==> src/rtl/sdram_arb_pkg.sv <==
// Shared types for the two-requester SDRAM arbiter: FSM states, grant owner
// and master-port constants.
package sdram_arb_pkg;

  localparam int ADDR_W = 28;
  localparam int DATA_W = 32;

  localparam logic [ADDR_W-1:0] RESET_ADDR = 28'h8000000;

  typedef enum logic [1:0] {
    IDLE     = 2'd0,
    GRANT_WR = 2'd1,
    GRANT_RD = 2'd2
  } arb_state_e;

  typedef enum logic {
    WR = 1'b0,
    RD = 1'b1
  } owner_e;

endpackage

==> src/rtl/sdram_arb_pending_cnt.sv <==
// Outstanding-read counter: up on accepted read, down on returned data,
// saturating at both ends so stray returns or a full window never wrap it.
module sdram_arb_pending_cnt #(
  parameter int MAX_PENDING = 8
) (
  input  logic clk,
  input  logic reset,
  input  logic i_inc,
  input  logic i_dec,
  output logic o_full,
  output logic o_empty
);

  localparam int PW = $clog2(MAX_PENDING + 1);
  localparam logic [PW-1:0] LIM = PW'(MAX_PENDING);

  logic [PW-1:0] r_cnt;

  // Simultaneous issue and return cancel out.
  always_ff @(posedge clk) begin
    if (reset) begin
      r_cnt <= '0;
    end else if (i_inc && !i_dec && (r_cnt != LIM)) begin
      r_cnt <= r_cnt + 1'b1;
    end else if (i_dec && !i_inc && (r_cnt != '0)) begin
      r_cnt <= r_cnt - 1'b1;
    end
  end

  assign o_full  = (r_cnt == LIM);
  assign o_empty = (r_cnt == '0);

endmodule

==> src/rtl/sdram_arbiter.sv <==
// Two-requester SDRAM master-port arbiter: frame-flush writer vs texture
// reader, alternating bounded bursts with one idle bubble between grants.
module sdram_arbiter
  import sdram_arb_pkg::*;
#(
  parameter int BURST_MAX   = 16,
  parameter int MAX_PENDING = 8
) (
  input  logic              clk,
  input  logic              reset,
  input  logic              wr_write,
  input  logic [ADDR_W-1:0] wr_address,
  input  logic [DATA_W-1:0] wr_wdata,
  output logic              wr_waitrequest,
  input  logic              rd_read,
  input  logic [ADDR_W-1:0] rd_address,
  output logic              rd_waitrequest,
  output logic [DATA_W-1:0] rd_readdata,
  output logic              rd_readdatavalid,
  output logic              SD_write,
  output logic              SD_read,
  output logic [ADDR_W-1:0] SD_address,
  output logic [DATA_W-1:0] SD_wdata,
  input  logic              SD_waitrequest,
  input  logic [DATA_W-1:0] SD_readdata,
  input  logic              SD_readdatavalid,
  output logic              busy
);

  localparam int BW = $clog2(BURST_MAX) + 1;
  localparam logic [BW-1:0] BURST_LIM = BW'(BURST_MAX);

  arb_state_e    r_state;
  owner_e        r_last;
  logic [BW-1:0] r_beats;

  logic          w_gnt_wr;
  logic          w_gnt_rd;
  logic          w_full;
  logic          w_empty;
  logic          w_acc;
  logic          w_acc_rd;
  logic          w_cmd;
  logic          w_wr_ok;
  logic [BW-1:0] w_beats_nxt;

  // Gating by reset makes an abort visible in the same cycle it is asserted.
  assign w_gnt_wr = (r_state == GRANT_WR) && !reset;
  assign w_gnt_rd = (r_state == GRANT_RD) && !reset;

  assign SD_write   = w_gnt_wr && wr_write;
  assign SD_read    = w_gnt_rd && rd_read && !w_full;
  assign SD_address = w_gnt_wr ? wr_address : (w_gnt_rd ? rd_address : '0);
  assign SD_wdata   = w_gnt_wr ? wr_wdata : '0;

  assign wr_waitrequest = !w_gnt_wr || SD_waitrequest;
  assign rd_waitrequest = !w_gnt_rd || w_full || SD_waitrequest;

  assign rd_readdata      = SD_readdata;
  assign rd_readdatavalid = SD_readdatavalid;

  assign w_acc       = (SD_write || SD_read) && !SD_waitrequest;
  assign w_acc_rd    = SD_read && !SD_waitrequest;
  assign w_cmd       = (r_state == GRANT_WR) ? wr_write : rd_read;
  assign w_beats_nxt = r_beats + {{(BW-1){1'b0}}, w_acc};

  // Writes may not overtake reads still in flight.
  assign w_wr_ok = wr_write && w_empty;

  assign busy = (r_state != IDLE) || !w_empty;

  sdram_arb_pending_cnt #(
    .MAX_PENDING (MAX_PENDING)
  ) u_pending (
    .clk     (clk),
    .reset   (reset),
    .i_inc   (w_acc_rd),
    .i_dec   (SD_readdatavalid),
    .o_full  (w_full),
    .o_empty (w_empty)
  );

  always_ff @(posedge clk) begin
    if (reset) begin
      r_state <= IDLE;
      r_beats <= '0;
      r_last  <= RD;
    end else begin
      case (r_state)
        IDLE: begin
          r_beats <= '0;
          if (w_wr_ok && rd_read) begin
            r_state <= (r_last == RD) ? GRANT_WR : GRANT_RD;
          end else if (w_wr_ok) begin
            r_state <= GRANT_WR;
          end else if (rd_read) begin
            r_state <= GRANT_RD;
          end
        end
        GRANT_WR, GRANT_RD: begin
          if (!w_cmd || (w_beats_nxt == BURST_LIM)) begin
            r_state <= IDLE;
            r_beats <= '0;
            r_last  <= (r_state == GRANT_WR) ? WR : RD;
          end else begin
            r_beats <= w_beats_nxt;
          end
        end
        default: begin
          r_state <= IDLE;
          r_beats <= '0;
        end
      endcase
    end
  end

endmodule

==> config.mk <==
export PLATFORM = ihp-sg13g2
export DESIGN_NAME = sdram_arbiter
export DESIGN_NICKNAME = d
export VERILOG_FILES = /design/src/rtl/sdram_arb_pkg.sv /design/src/rtl/sdram_arb_pending_cnt.sv /design/src/rtl/sdram_arbiter.sv
export SDC_FILE = /design/constraint.sdc
export NUM_CORES = 1
export LEC_CHECK = 0
export ABC_CLOCK_PERIOD_IN_PS = 1900
export BUFFER_PORTS_ARGS = -buffer_cell sg13g2_buf_2
export CELL_PAD_IN_SITES_DETAIL_PLACEMENT = 1
export CELL_PAD_IN_SITES_GLOBAL_PLACEMENT = 1
export CORE_MARGIN = 24
export CORE_UTILIZATION = 20
export CTS_CLUSTER_DIAMETER = 50
export CTS_CLUSTER_SIZE = 5
export DETAILED_ROUTE_END_ITERATION = 10
export PLACE_DENSITY = 0.83
export SETUP_SLACK_MARGIN = 0.4
export SLEW_MARGIN = 20
export SYNTH_ARGS = -nofsm -noshare
export SYNTH_HDL_FRONTEND = slang
export SYNTH_HIERARCHICAL = 1
export SYNTH_SLANG_ARGS = --single-unit
export TNS_END_PERCENT = 100
==> constraint.sdc <==
create_clock -name clk -period 1.9 [get_ports clk]
set_clock_uncertainty 0.1 [all_clocks]
set_input_delay 0.285 -clock clk [delete_from_list [all_inputs] [get_ports clk]]
set_output_delay 0.285 -clock clk [all_outputs]
set_load 0.01 [all_outputs]
Word level (Yosys, flattened, before mapping)
Index checks and enable logic that the tools add are counted.

operators by class
  $add $sub $neg = 3
  equality and inequality tests = 7
  muxes and demuxes = 13
  bitwise operators = 1
  reductions and logical operators = 37

operators by type and width
  operator                                             number
  2-to-1 mux 28 bit                                    2
  2-to-1 mux 32 bit                                    1
  logical AND 1 bit                                    13
  2-to-1 mux 2 bit                                     5
  zero test 1 bit                                      9
  2-to-1 mux 4 bit                                     2
  != test 4 bit, second input constant                 2
  logical OR 1 bit                                     6
  adder 5 x 1 -> 5 bit                                 1
  equality test 5 bit, second input constant           1
  adder 4 x 1 -> 4 bit, second input constant          1
  equality test 4 bit, second input constant           1
  zero test 4 bit                                      1
  one-hot mux 2 bit (2 select lines)                   1
  AND reduction 2 bit                                  2
  nonzero test 2 bit                                   2
  nonzero test 4 bit                                   1
  subtractor 4 x 1 -> 4 bit, second input constant     1
  OR reduction 3 bit                                   1
  equality test 2 x 1 -> 1 bit, second input constant  1
  equality test 2 bit, second input constant           1
  zero test 2 bit                                      1
  2-to-1 mux 1 bit                                     2
  != test 2 bit, second input constant                 1
  other kinds (2)                                      2

storage, ports and cells
  register bits = 12
  bits of input ports = 126
  output and inout port bits = 98

Longest topological paths before layout
Gate-level depths: netlist of the first run.

  depth after elaboration = 11
  mapped depth = 8
  depth with buffers taken out = 8

Cells and area by module
The synthesis of the first run kept the hierarchy.

modules (own cells, without submodules)
  module                 instances  cells each  area each (µm²)
  sdram_arbiter          1          201         2043.7
  sdram_arb_pending_cnt  1          36          511.7

Least setup slack after synthesis of the first run
OpenSTA, ideal clock, no wires.

  kind = reg-to-reg
  start point = register u_pending.r_cnt[1]
  end point = register u_pending.r_cnt[3]
  library setup time = 127 ps
  data arrival time = 1259 ps
  path slack = 414 ps
  stages on the path, launching flop included = 9
  buffers on the path = 0
  period minus slack after synthesis = 1486 ps
  cell sequence = dfrbpq_1 > nor3_1 > and2_1 > nand2b_2 > nor3_1 > nor2b_2 > nand3_1 > mux2_1 > nor3_2

between the ends
  longest elaborated chain between the ends = 8
  elaborated cells on any way between the ends = 16

RTL lines
  what                             RTL line                     source
  start, declared                  sdram_arb_pending_cnt.sv:17  logic [PW-1:0] r_cnt;
  start signal, assigned           sdram_arb_pending_cnt.sv:24  r_cnt <= r_cnt + 1'b1;
  start signal, assigned           sdram_arb_pending_cnt.sv:26  r_cnt <= r_cnt - 1'b1;
  equality test 4 bit *            sdram_arb_pending_cnt.sv:30  assign o_full = (r_cnt == LIM);
  net w_full                       sdram_arbiter.sv:39          logic w_full;
  zero test 1 bit *                sdram_arbiter.sv:52          assign SD_read = w_gnt_rd && rd_read && !w_full;
  logical AND 1 bit *              sdram_arbiter.sv:52
  logical AND 1 bit *              sdram_arbiter.sv:63          assign w_acc_rd = SD_read && !SD_waitrequest;
  net w_acc_rd                     sdram_arbiter.sv:42          logic w_acc_rd;
  zero test 1 bit                  sdram_arb_pending_cnt.sv:25  end else if (i_dec && !i_inc && (r_cnt != '0)) begin
  logical AND 1 bit (2 in series)  sdram_arb_pending_cnt.sv:25
  nonzero test 2 bit (no line)     n/a

Mark *: on every way through the listed nets, which the timed path passes. The rest lies on a longest branch. The select of a mux whose other input is x is not followed.
A chain may end at the register's enable or synchronous reset.

Worst setup path in the final report of the first run
Same ends and word-level chain as after synthesis.

==> metrics.csv, run 1 <==
stage;metric;value;unit
run_status;status;complete, no violations;
logic_synthesis;yosysWarnings;4;
power;cellLeakagePower;485;nW
detailed_routing;firstDrtPassIters;4;
detailed_routing;routedWlPerCell;29.7;um
power;power.density;170;nW/um^2
die;die_w;161;um
die;well_tap_count;0;
sta;rsz0062_at_grt;yes;
final_layout;final_core_util;0.347;
final_layout;fin_area;4290;um^2
setup_path;worstSetupStartpointType;flip-flop;
logic_synthesis;yosysTopAreaCell;dfrbpq_1;
logic_synthesis;ys_ff_latch;12;
cts;cts_sinks;12;
die;initial_core_util;0.207;
cts;cts_tree;done;
global_routing;grt_pass1_vias;2062;
logic_synthesis;synth_seq_area_share;0.230;
placement;hpwl;10100;um
setup_path;crit_chain;nor3_2 -> and2_2 -> nand2b_2 -> nor3_2 -> nor2b_2 -> nand3_1 -> mux2_1 -> nor3_2;
logic_synthesis;synthesis.instances;237;
sta;min_period;1.45;ns
final_layout;syn2layout_area_growth;68.0;%
sta;hold_viol;0;
hold_path;worstHoldPathType;reg2reg;
setup_path;critical-path-top-delay-family;simple AND/OR/NAND/NOR gates;
logic_synthesis;netlist_area;2560;um^2
die;fp-row-count;29;
cts;cts_buffers;3;
global_routing;grtUsageTotal;0.0546;
cts;clk_pin_slew_worst_paths;0.05;ns
sta;drv_fanout;0;
global_routing;antenna_found_initial;0;
setup_path;cp.required;1.85;ns
die;num_io_pins;224;
global_routing;grt_pass1_wl;15700;um
detailed_routing;wirelength;11900;um
run;drv_cap;0;
setup_path;cp_slowest_cell;dfrbpq_2;
setup_path;path_class;reg2reg;
cts;clkLatencyLatePin;0.17;ns
sta;fmax;688;MHz
setup_path;path_max_fanout;8;
global_routing;globalRouteOverflowTotal;0;
final_layout;drive_gt1_frac;0.489;
die;dieHeight;161;um
logic_synthesis;ys_types;31;
logic_synthesis;synthTopCellsByCount;buf_1, and2_1, inv_1;
detailed_routing;drt_iter0_markers;105;
sta;tns;0;ns
logic_synthesis;syn_avg_cell_area;10.8;um^2
final_layout;nNetsFinal;529;
sta;setup_viol;0;
sta;worst_slew_pin_slew;0.197;ns
power;power;0.729;mW
setup_path;cp.buffers_inverters;0;
setup_path;max_stage_delay;0.23;ns
detailed_routing;ant_nets;0;
logic_synthesis;yosysMostFrequentCell;buf_1;
setup_path;worstPathArrival;1.40;ns
placement;numPortBuffers;159;
cts;cts_root_buf;buf_4;
placement;dpl_cell_area;3880;um^2
die;core;12400;um^2
logic_synthesis;synth.top_cell.area_share;0.230;
detailed_routing;via_count;2109;
detailed_routing;drc;0;
power;ir_worst_vdd;1.62;mV
logic_synthesis;synth_flop_cell;dfrbpq_1;
setup_path;crit_path_end_kind;flip-flop;
detailed_routing;via_per_inst;5.26;
cts;h-tree-depth;1;
final_layout;antenna_cells;0;
setup_path;path_common_cell;nor3_2;
sta;max_slew_margin;0.921;
die;die_area;25900;um^2
global_routing;grt_max_degree;9;
placement;gp_congestion;0.645;
sta;finalMaxSlewViolations;0;
logic_synthesis;synth_area_leaders;dfrbpq_1, and2_1, a22oi_1, buf_1, inv_1;
sta;post-route-period-util;0.765;
sta;holdWs;0.201;ns
cts;clockBufferDepth;2;
metrics by stage:
| step | setup WS [ns] | std cells |
|---|---|---|
| 2_1_floorplan | 0.414 | 247 |
| 3_3_place_gp | 0.320 | 380 |
| 3_5_place_dp | 0.286 | 380 |
| 4_1_cts | 0.389 | 387 |
| 5_1_grt | 0.352 | 401 |
| 6_report | 0.447 | 401 |
layer usage:
| metal | routed length [um] | GRT usage | up-vias |
|---|---|---|---|
| Metal2 | 6010 | 0.124 | 971 |
| Metal3 | 5600 | 0.0946 | 57 |
| Metal4 | 286 | 0.00261 | 0 |
| Metal5 | 0 | 0 | - |
| Metal1 | - | - | 1081 |
power breakdown:
| group | switching [mW] | internal [mW] |
|---|---|---|
| combinational | 0.120 | 0.145 |
| clock | 0.0547 | 0.0582 |
| sequential | 0.00477 | 0.346 |
| total | 0.179 | 0.549 |
tightest hold or removal path: cells and delay by family (launching register included):
kind,cells,cell delay (ns)
AOI/OAI and AO/OA,1,0.03
and+or+nand+nor,1,0.04
DFF,1,0.19
cell usage in the layout, fill, tap and decap left out, drive strengths merged:
cell    count
a21o        3
nand2b      7
nor2b       6
inv        31
nor4        2
mux2        1
o21ai       4
or2         1
tiehi      12
xnor2       2
a221oi      1
or4         1
and2       36
nand3      10
nand2       7
or3         2
buf       197
dfrbpq     12
nand3b      1
xor2        2
nand4       4
a22oi      29
nor3        5
a21oi      10
nor2       15
kinds of logic (layout without fill, tap and decap cells):
group                     Yosys count  in the layout  synth area share
and+or+nand+nor                    97             97             0.349
other                               2             12           0.00568
AOI/OAI and AO/OA                  47             47             0.194
buffers and inverters              74            228             0.191
muxes                               1              1           0.00710
DFF                                12             12             0.230
xor gates and xnor gates            4              4            0.0227
layout make-up:
type | instances | area, um^2
fill | 1000 | 8070
timing repair buffer | 194 | 1900
multi-input combinational | 149 | 1490
sequential | 12 | 597
inverter | 31 | 174
tie | 12 | 87.1
clock buffer | 3 | 43.5
worst paths after layout:
| check | slack [ns] | startpoint | cells past startpoint | end |
|---|---|---|---|---|
| worst min register to register | 0.20 | r_beats[4]$_SDFF_PP0_ | 2 | r_beats[4]$_SDFF_PP0_ |
| worst max register to register | 0.45 | u_pending/r_cnt[1]$_SDFFE_PP0P_ | 8 | u_pending/r_cnt[3]$_SDFFE_PP0P_ |
| worst max-delay path | 0.45 | u_pending/r_cnt[1]$_SDFFE_PP0P_ | 8 | u_pending/r_cnt[3]$_SDFFE_PP0P_ |
| worst min-delay path | 0.20 | r_beats[4]$_SDFF_PP0_ | 2 | r_beats[4]$_SDFF_PP0_ |
flip-flops by register name (all words and copies together), names as in the netlist:
name / count
r_beats: 5
r_state: 2
r_last: 1
u_pending/r_cnt: 4
repair_timing:
item | 4_1_cts | 5_1_grt
hold buffers | 0 | 0
setup endpoints to repair | 62 | 59
resized for setup | 29 | 19
setup buffers | 4 | 14
pin swaps | 2 | 6
(Power assumes the default switching activity.)
==> inputs of run 2 (changes only) <==
--- a/config.mk
+++ b/config.mk
@@ -5,16 +5,17 @@
 export SDC_FILE = /design/constraint.sdc
 export NUM_CORES = 1
 export LEC_CHECK = 0
-export ABC_CLOCK_PERIOD_IN_PS = 1900
+export ABC_AREA = 1
+export ABC_CLOCK_PERIOD_IN_PS = 1270
 export BUFFER_PORTS_ARGS = -buffer_cell sg13g2_buf_2
 export CELL_PAD_IN_SITES_DETAIL_PLACEMENT = 1
 export CELL_PAD_IN_SITES_GLOBAL_PLACEMENT = 1
 export CORE_MARGIN = 24
-export CORE_UTILIZATION = 20
+export CORE_UTILIZATION = 19
 export CTS_CLUSTER_DIAMETER = 50
 export CTS_CLUSTER_SIZE = 5
 export DETAILED_ROUTE_END_ITERATION = 10
-export PLACE_DENSITY = 0.83
+export PLACE_DENSITY = 0.79
 export SETUP_SLACK_MARGIN = 0.4
 export SLEW_MARGIN = 20
 export SYNTH_ARGS = -nofsm -noshare
==> constraint.sdc (replaced) <==
create_clock -name clk -period 1.27 [get_ports clk]
set_clock_uncertainty 0.1 [all_clocks]
set_input_delay 0.1905 -clock clk [delete_from_list [all_inputs] [get_ports clk]]
set_output_delay 0.1905 -clock clk [all_outputs]
set_load 0.01 [all_outputs]
==> run 2 against run 1 <==
Sequential share of layout area down 4.5 points. Final area rose by 47%. Non-clock buffer count rose by 83. Critical path type unchanged. Hold slack improved by 0.037 ns. The flow now finishes with violations (negative setup slack). Total power grew to 4.0 times the previous value. Combinational power rose to 7.6 times the previous value. Highest routed layer unchanged. Setup slack worse by 1.0 ns. Global-route usage rose by 1.1 points. Routed wire length rose by 32%. Via count rose by 22%. Clock power rose by 66%.
==> metrics.csv, run 2 <==
stage;metric;value;unit;change
run_status;status;finished, violations left;;
run_status;violations;negative setup slack;;
final_layout;stdcell_count;541;;+35%
final_layout;largest_register_ffs;5;;unchanged
logic_synthesis;synthTopCellsByCount;nand2_1, inv_1, buf_1;;
sta;worst_slack;-0.578;ns;-1.02 ns
sta;post-route-period-util;1.45;;+0.690
cts;cts_root_buf;buf_4;;
setup_path;rr_endpoint;r_beats[2]$_SDFF_PP0_;;
hold_path;worstHoldPathType;reg2reg;;
sta;tns;-28.21;ns;-28.21 ns
logic_synthesis;synthesis.instances;292;;+23%
detailed_routing;via_per_inst;4.74;;-9.8%
logic_synthesis;yosysMostFrequentCell;nand2_1;;
logic_synthesis;ys_types;21;;-32%
logic_synthesis;yosysWarnings;4;;unchanged
global_routing;antenna_found_initial;0;;unchanged
power;cellLeakagePower;497;nW;+2.6%
sta;max_slew_margin;0.924;;+0.00255
final_layout;regMostFlops;r_beats;;
detailed_routing;wirelength;15700;um;+32%
die;fp-row-count;31;;+6.9%
power;ir_worst_vdd;5.08;mV;+210%
placement;gp_congestion;0.637;;-1.3%
placement;hpwl;12100;um;+20%
die;initial_core_util;0.198;;-0.00925
sta;min_period;1.85;ns;+0.395 ns
sta;hold_viol;0;;unchanged
final_layout;top_regs;r_beats x5, u_pending/r_cnt x4, r_state x2;;
logic_synthesis;synth_seq_area_share;0.209;;-0.0209
setup_path;path_class;reg2reg;;
sta;holdWs;0.238;ns;+0.0369 ns
sta;rsz0062_at_grt;yes;;
sta;drv_fanout;0;;unchanged
setup_path;path_max_fanout;4;;-4
die;core;14200;um^2;+15%
die;die_area;28800;um^2;+11%
global_routing;globalRouteOverflowTotal;0;;unchanged
setup_path;cp-endpoint;r_beats[2]$_SDFF_PP0_;;
final_layout;nNetsFinal;668;;+26%
final_layout;mostFrequentLayoutCell;buf_2;;
final_layout;fillCellCount;1093;;+9.3%
cts;clk_pin_slew_worst_paths;0.05;ns;about the same
detailed_routing;drc;0;;unchanged
setup_path;worstPathArrival;1.81;ns;+0.41 ns
cts;h-tree-depth;1;;unchanged
setup_path;crit_path_end_kind;flip-flop;;
logic_synthesis;netlist_area;2810;um^2;+9.9%
detailed_routing;firstDrtPassIters;4;;unchanged
cts;cts_tree;done;;
logic_synthesis;ys_ff_latch;12;;unchanged
run;drv_cap;0;;unchanged
sta;fmax;541;MHz;-21%
final_layout;final_cell_mix;buf_2, buf_1, nand2_2;;
placement;numPortBuffers;159;;unchanged
logic_synthesis;synth_area_leaders;dfrbpq_1, nand2_1, nor2b_1, buf_1, o21ai_1;;
global_routing;grt_pass1_vias;2565;;+24%
power;power;2.88;mW;+300%
power;power.density;456;nW/um^2;+170%
detailed_routing;ant_nets;0;;unchanged
setup_path;r2r_slack;-0.58;ns;-1.02 ns
detailed_routing;drt_iter0_markers;178;;+70%
die;dieHeight;170;um;+5.3%
logic_synthesis;synth.top_cell.area_share;0.209;;-0.0209
final_layout;syn2layout_area_growth;125;%;
die;well_tap_count;0;;unchanged
setup_path;worstSetupStartpointType;flip-flop;;
setup_path;critPathLaunch;r_state[1]$_SDFFE_PP0P_;;
logic_synthesis;yosysTopAreaCell;dfrbpq_1;;
logic_synthesis;syn_avg_cell_area;9.63;um^2;-11%
setup_path;r2r_start;r_state[1]$_SDFFE_PP0P_;;
detailed_routing;via_count;2566;;+22%
global_routing;grt_pass1_wl;20700;um;+32%
setup_path;r2r_cells;17;;+9
sta;finalMaxSlewViolations;0;;unchanged
logic_synthesis;synth_flop_cell;dfrbpq_1;;
cts;clkLatencyLatePin;0.18;ns;about the same
final_layout;antenna_cells;0;;unchanged
global_routing;grt_max_degree;9;;unchanged
sta;worst_slew_pin_slew;0.191;ns;-0.00639 ns
global_routing;grtUsageTotal;0.0654;;+0.0108
setup_path;cp.required;1.23;ns;-0.62 ns
cts;clockBufferDepth;2;;unchanged
cts;cts_hold_buf;0;;unchanged
cts;cts_buffers;3;;unchanged
sta;setup_viol;74;;+74
detailed_routing;routedWlPerCell;29.0;um;-2.3%
final_layout;drive_gt1_frac;0.591;;+0.103
placement;placed_cells;478;;+26%
die;die_w;170;um;+5.3%
die;num_io_pins;224;;unchanged
cts;cts_sinks;12;;unchanged
run 2: worst min-delay path by stage:
stage	slack, ns	cells after the start	from	end
5_1_grt	0.28	2	r_last$_SDFFE_PP1P_	r_last$_SDFFE_PP1P_
3_3_place_gp	0.23	2	r_last$_SDFFE_PP1P_	r_last$_SDFFE_PP1P_
6_report	0.24	2	r_last$_SDFFE_PP1P_	r_last$_SDFFE_PP1P_
4_1_cts	0.26	2	r_last$_SDFFE_PP1P_	r_last$_SDFFE_PP1P_
2_1_floorplan	0.18	1	u_pending/r_cnt[0]$_SDFFE_PP0P_	u_pending/r_cnt[0]$_SDFFE_PP0P_
3_5_place_dp	0.24	2	r_last$_SDFFE_PP1P_	r_last$_SDFFE_PP1P_
run 2: final cells by class:
| cell class | count | area (um^2) | area share |
|---|---|---|---|
| multi-input cells | 182 | 1880 | 0.297 |
| clock buffers | 4 | 50.8 | 0.00803 |
| tie cells | 12 | 87.1 | 0.0138 |
| inverters | 54 | 357 | 0.0565 |
| flip-flops and latches | 12 | 595 | 0.0941 |
| repair buffers | 277 | 3350 | 0.530 |
run 2: layer usage:
layer | global-route usage | wire [um] | up-vias | share of wire
Metal5 | 0 | 0 | - | 0
Metal4 | 0.00282 | 501 | 0 | 0.032
Metal3 | 0.0982 | 6630 | 71 | 0.42
Metal2 | 0.169 | 8550 | 1141 | 0.55
Metal1 | - | - | 1354 | -
run 2: cell families after synthesis:
logic type | share of synthesized area
DFF | 0.209
and+or+nand+nor | 0.424
buffers and inverters | 0.218
xor gates and xnor gates | 0.0103
AOI/OAI and AO/OA | 0.133
other | 0.00516
run 2: worst max-delay path, cell delays in order, from the launching register on:
cell and delay, ns:
dfrbpq_2 0.21, inv_4 0.03, nor3_2 0.13, nand4_1 0.22
nand2_2 0.08, nand3_1 0.12, buf_1 0.11, buf_2 0.08
nand2_2 0.03, nand2_2 0.06, buf_2 0.09, buf_2 0.07
buf_1 0.06, buf_1 0.06, buf_1 0.07, buf_1 0.07
buf_1 0.07, nor2_2 0.05
run 2: repair_timing:
action | 4_1_cts | 5_1_grt
setup buffers | 36 | 23
pin swaps | 15 | 21
resized for setup | 109 | 57
cloned | 0 | 0
setup endpoints to repair | 77 | 77
run 2: power by group:
part | internal (mW) | switching (mW) | total [mW]
Combinational | 1.12 | 0.896 | 2.01
Sequential | 0.642 | 0.0391 | 0.681
Clock | 0.0961 | 0.0914 | 0.188
run 2: through the flow:
stage	cell area (um^2)	util	worst slack [ns]
after floorplan	3000	-	-0.238
after global placement	4560	0.321	-0.306
after detailed placement	4560	0.321	-0.451
after CTS	5720	0.402	-0.395
after global routing	6330	0.444	-0.671
final	6330	0.444	-0.578
==> inputs of run 3 (changes only) <==
--- a/config.mk
+++ b/config.mk
@@ -10,7 +10,7 @@
 export BUFFER_PORTS_ARGS = -buffer_cell sg13g2_buf_2
 export CELL_PAD_IN_SITES_DETAIL_PLACEMENT = 1
 export CELL_PAD_IN_SITES_GLOBAL_PLACEMENT = 1
-export CORE_MARGIN = 24
+export CORE_MARGIN = 22
 export CORE_UTILIZATION = 19
 export CTS_CLUSTER_DIAMETER = 50
 export CTS_CLUSTER_SIZE = 5
==> run 3 against run 2 <==
The flow still finishes with violations (negative setup slack). Critical path type unchanged. Critical path depth unchanged. First-iteration DRC count decreased by 54%. Largest cell class unchanged. Routed wire length decreased by 14%.
==> metrics.csv, run 3 (synthesis gave the netlist of run 2 again) <==
stage;metric;value;unit;change
power;ir_worst_vdd;10.4;mV;+100%
sta;finalMaxSlewViolations;0;;unchanged
sta;worst_slew_pin_slew;0.178;ns;-0.0124 ns
sta;max_slew_margin;0.929;;+0.00496
detailed_routing;wirelength;13500;um;-14%
placement;gp_congestion;0.628;;-1.5%
sta;worst_slack;-0.449;ns;+0.129 ns
setup_path;worstPathArrival;1.68;ns;-0.13 ns
sta;rsz0062_at_grt;yes;;
final_layout;seqCellArea;595;um^2;unchanged
global_routing;metal4_usage;0.00276;;-0.0000527
power;power;2.49;mW;-13%
run_status;violations;negative setup slack;;
detailed_routing;drt_iter0_markers;82;;-54%
sta;drv_fanout;0;;unchanged
sta;fmax;582;MHz;+7.5%
global_routing;grt_max_degree;9;;unchanged
setup_path;path_max_fanout;5;;+1
run;drv_cap;0;;unchanged
cts;clk_pin_slew_worst_paths;0.05;ns;about the same
die;fp-row-count;31;;unchanged
setup_path;crit_path_end_kind;flip-flop;;
final_layout;fillCellCount;1159;;+6.0%
run_status;status;finished, violations left;;
global_routing;antenna_found_initial;0;;unchanged
detailed_routing;routedWlPerCell;26.9;um;-7.1%
die;num_io_pins;224;;unchanged
final_layout;mostFrequentLayoutCell;buf_2;;
die;initial_core_util;0.198;;unchanged
global_routing;globalRouteOverflowTotal;0;;unchanged
global_routing;grt_pass1_wl;18600;um;-10%
setup_path;path_class;reg2reg;;
cts;cts_tree;done;;
detailed_routing;ant_nets;0;;unchanged
detailed_routing;via_count;2420;;-5.7%
placement;numPortBuffers;159;;unchanged
die;core;14200;um^2;unchanged
sta;hold_viol;0;;unchanged
final_layout;final_cell_mix;buf_2, buf_1, inv_1;;
cts;clockBufferDepth;2;;unchanged
power;power.density;478;nW/um^2;+4.8%
cts;cts_buffers;3;;unchanged
global_routing;grt_util_metal2;0.144;;-0.0245
global_routing;grt_busiest_layer;Metal2;;
final_layout;regMostFlops;r_beats;;
final_layout;nNetsFinal;629;;-5.8%
sta;min_period;1.72;ns;-0.129 ns
detailed_routing;drc;0;;unchanged
cts;cts_root_buf;buf_4;;
global_routing;grtUsageTotal;0.0603;;-0.00511
detailed_routing;firstDrtPassIters;5;;+1
placement;hpwl;11200;um;-7.3%
final_layout;multi_input_area;1780;um^2;-5.3%
die;die_area;27400;um^2;-4.7%
final_layout;drive_gt1_frac;0.546;;-0.0457
final_layout;top_regs;r_beats x5, u_pending/r_cnt x4, r_state x2;;
cts;h-tree-depth;1;;unchanged
global_routing;grt_pass1_vias;2402;;-6.4%
setup_path;worstSetupStartpointType;flip-flop;;
final_layout;final_core_util;0.367;;-0.0775
power;cellLeakagePower;545;nW;+9.6%
cts;cts_sinks;12;;unchanged
detailed_routing;via_per_inst;4.82;;+1.6%
hold_path;worstHoldPathType;in2reg;;
sta;setup_viol;75;;+1.4%
setup_path;cp.required;1.23;ns;about the same
final_layout;antenna_cells;0;;unchanged
final_layout;largest_register_ffs;5;;unchanged
sta;post-route-period-util;1.35;;-0.102
die;die_w;166;um;-2.4%
final_layout;syn2layout_area_growth;85.8;%;
cts;clkLatencyLatePin;0.18;ns;about the same
global_routing;use_metal3;0.0995;;+0.00128
die;dieHeight;166;um;-2.4%
die;well_tap_count;0;;unchanged
-- run 3: cell count changes in the layout (fill, tap and decap cells not counted), sizes merged --
| cell | change |
|---|---|
| buf | -39 |
-- run 3: final timing paths --
path / end / cells past startpoint / slack, ns / from
setup reg to reg: r_beats[0]$_SDFF_PP0_ / 17 / -0.45 / u_pending/r_cnt[0]$_SDFFE_PP0P_
setup / recovery: r_beats[0]$_SDFF_PP0_ / 17 / -0.45 / u_pending/r_cnt[0]$_SDFFE_PP0P_
hold reg to reg: r_last$_SDFFE_PP1P_ / 2 / 0.26 / r_last$_SDFFE_PP1P_
hold / removal: r_last$_SDFFE_PP1P_ / 4 / 0.25 / reset
-- run 3: what timing repair did --
action	4_1_cts	5_1_grt
cloned	0	0
setup endpoints to repair	77	77
setup buffers	14	11
gates resized for setup	53	44
hold buffers	0	0
pin swaps	12	22
-- run 3: final cells by class --
class | instances | area share
Clock buffer | 4 | 0.00973
Inverter | 54 | 0.0667
Multi-Input combinational cell | 182 | 0.341
Sequential cell | 12 | 0.114
Tie cell | 12 | 0.0167
Timing Repair Buffer | 238 | 0.452
-- run 3: critical path, stage by stage (launching register included) --
cell and delay, ns:
dfrbpq_2 0.20, nor2_2 0.03, nand3_1 0.05, inv_1 0.05
inv_2 0.04, nand3_1 0.12, nand2_1 0.09, nand3_1 0.11
nor2_1 0.11, nand3_1 0.13, nand2_2 0.07, nor2_2 0.05
nand2_2 0.03, nand3_1 0.11, buf_1 0.10, nor2_2 0.08
inv_4 0.06, nor2_2 0.05
-- run 3: where the power goes --
part	switching (mW)	internal [mW]	total, mW
Clock	0.0907	0.0960	0.187
Combinational	0.803	0.825	1.63
Sequential	0.0376	0.642	0.679
-- run 3: layer usage --
| metal | vias up | wire, um |
|---|---|---|
| Metal5 | - | 0 |
| Metal3 | 47 | 6080 |
| Metal2 | 1104 | 7270 |
| Metal1 | 1269 | - |
| Metal4 | 0 | 178 |
-- run 3: per-stage QoR --
stage / instance area [um^2] / hold slack (ns) / TNS [ns] / std cells / setup WS, ns
2_1_floorplan: 3000 / 0.183 / -1.88 / 302 / -0.238
3_3_place_gp: 4500 / 0.232 / -4.77 / 473 / -0.300
3_5_place_dp: 4500 / 0.245 / -6.24 / 473 / -0.420
4_1_cts: 4930 / 0.257 / -9.76 / 491 / -0.336
5_1_grt: 5220 / 0.281 / -22.32 / 502 / -0.625
6_report: 5220 / 0.251 / -14.63 / 502 / -0.449
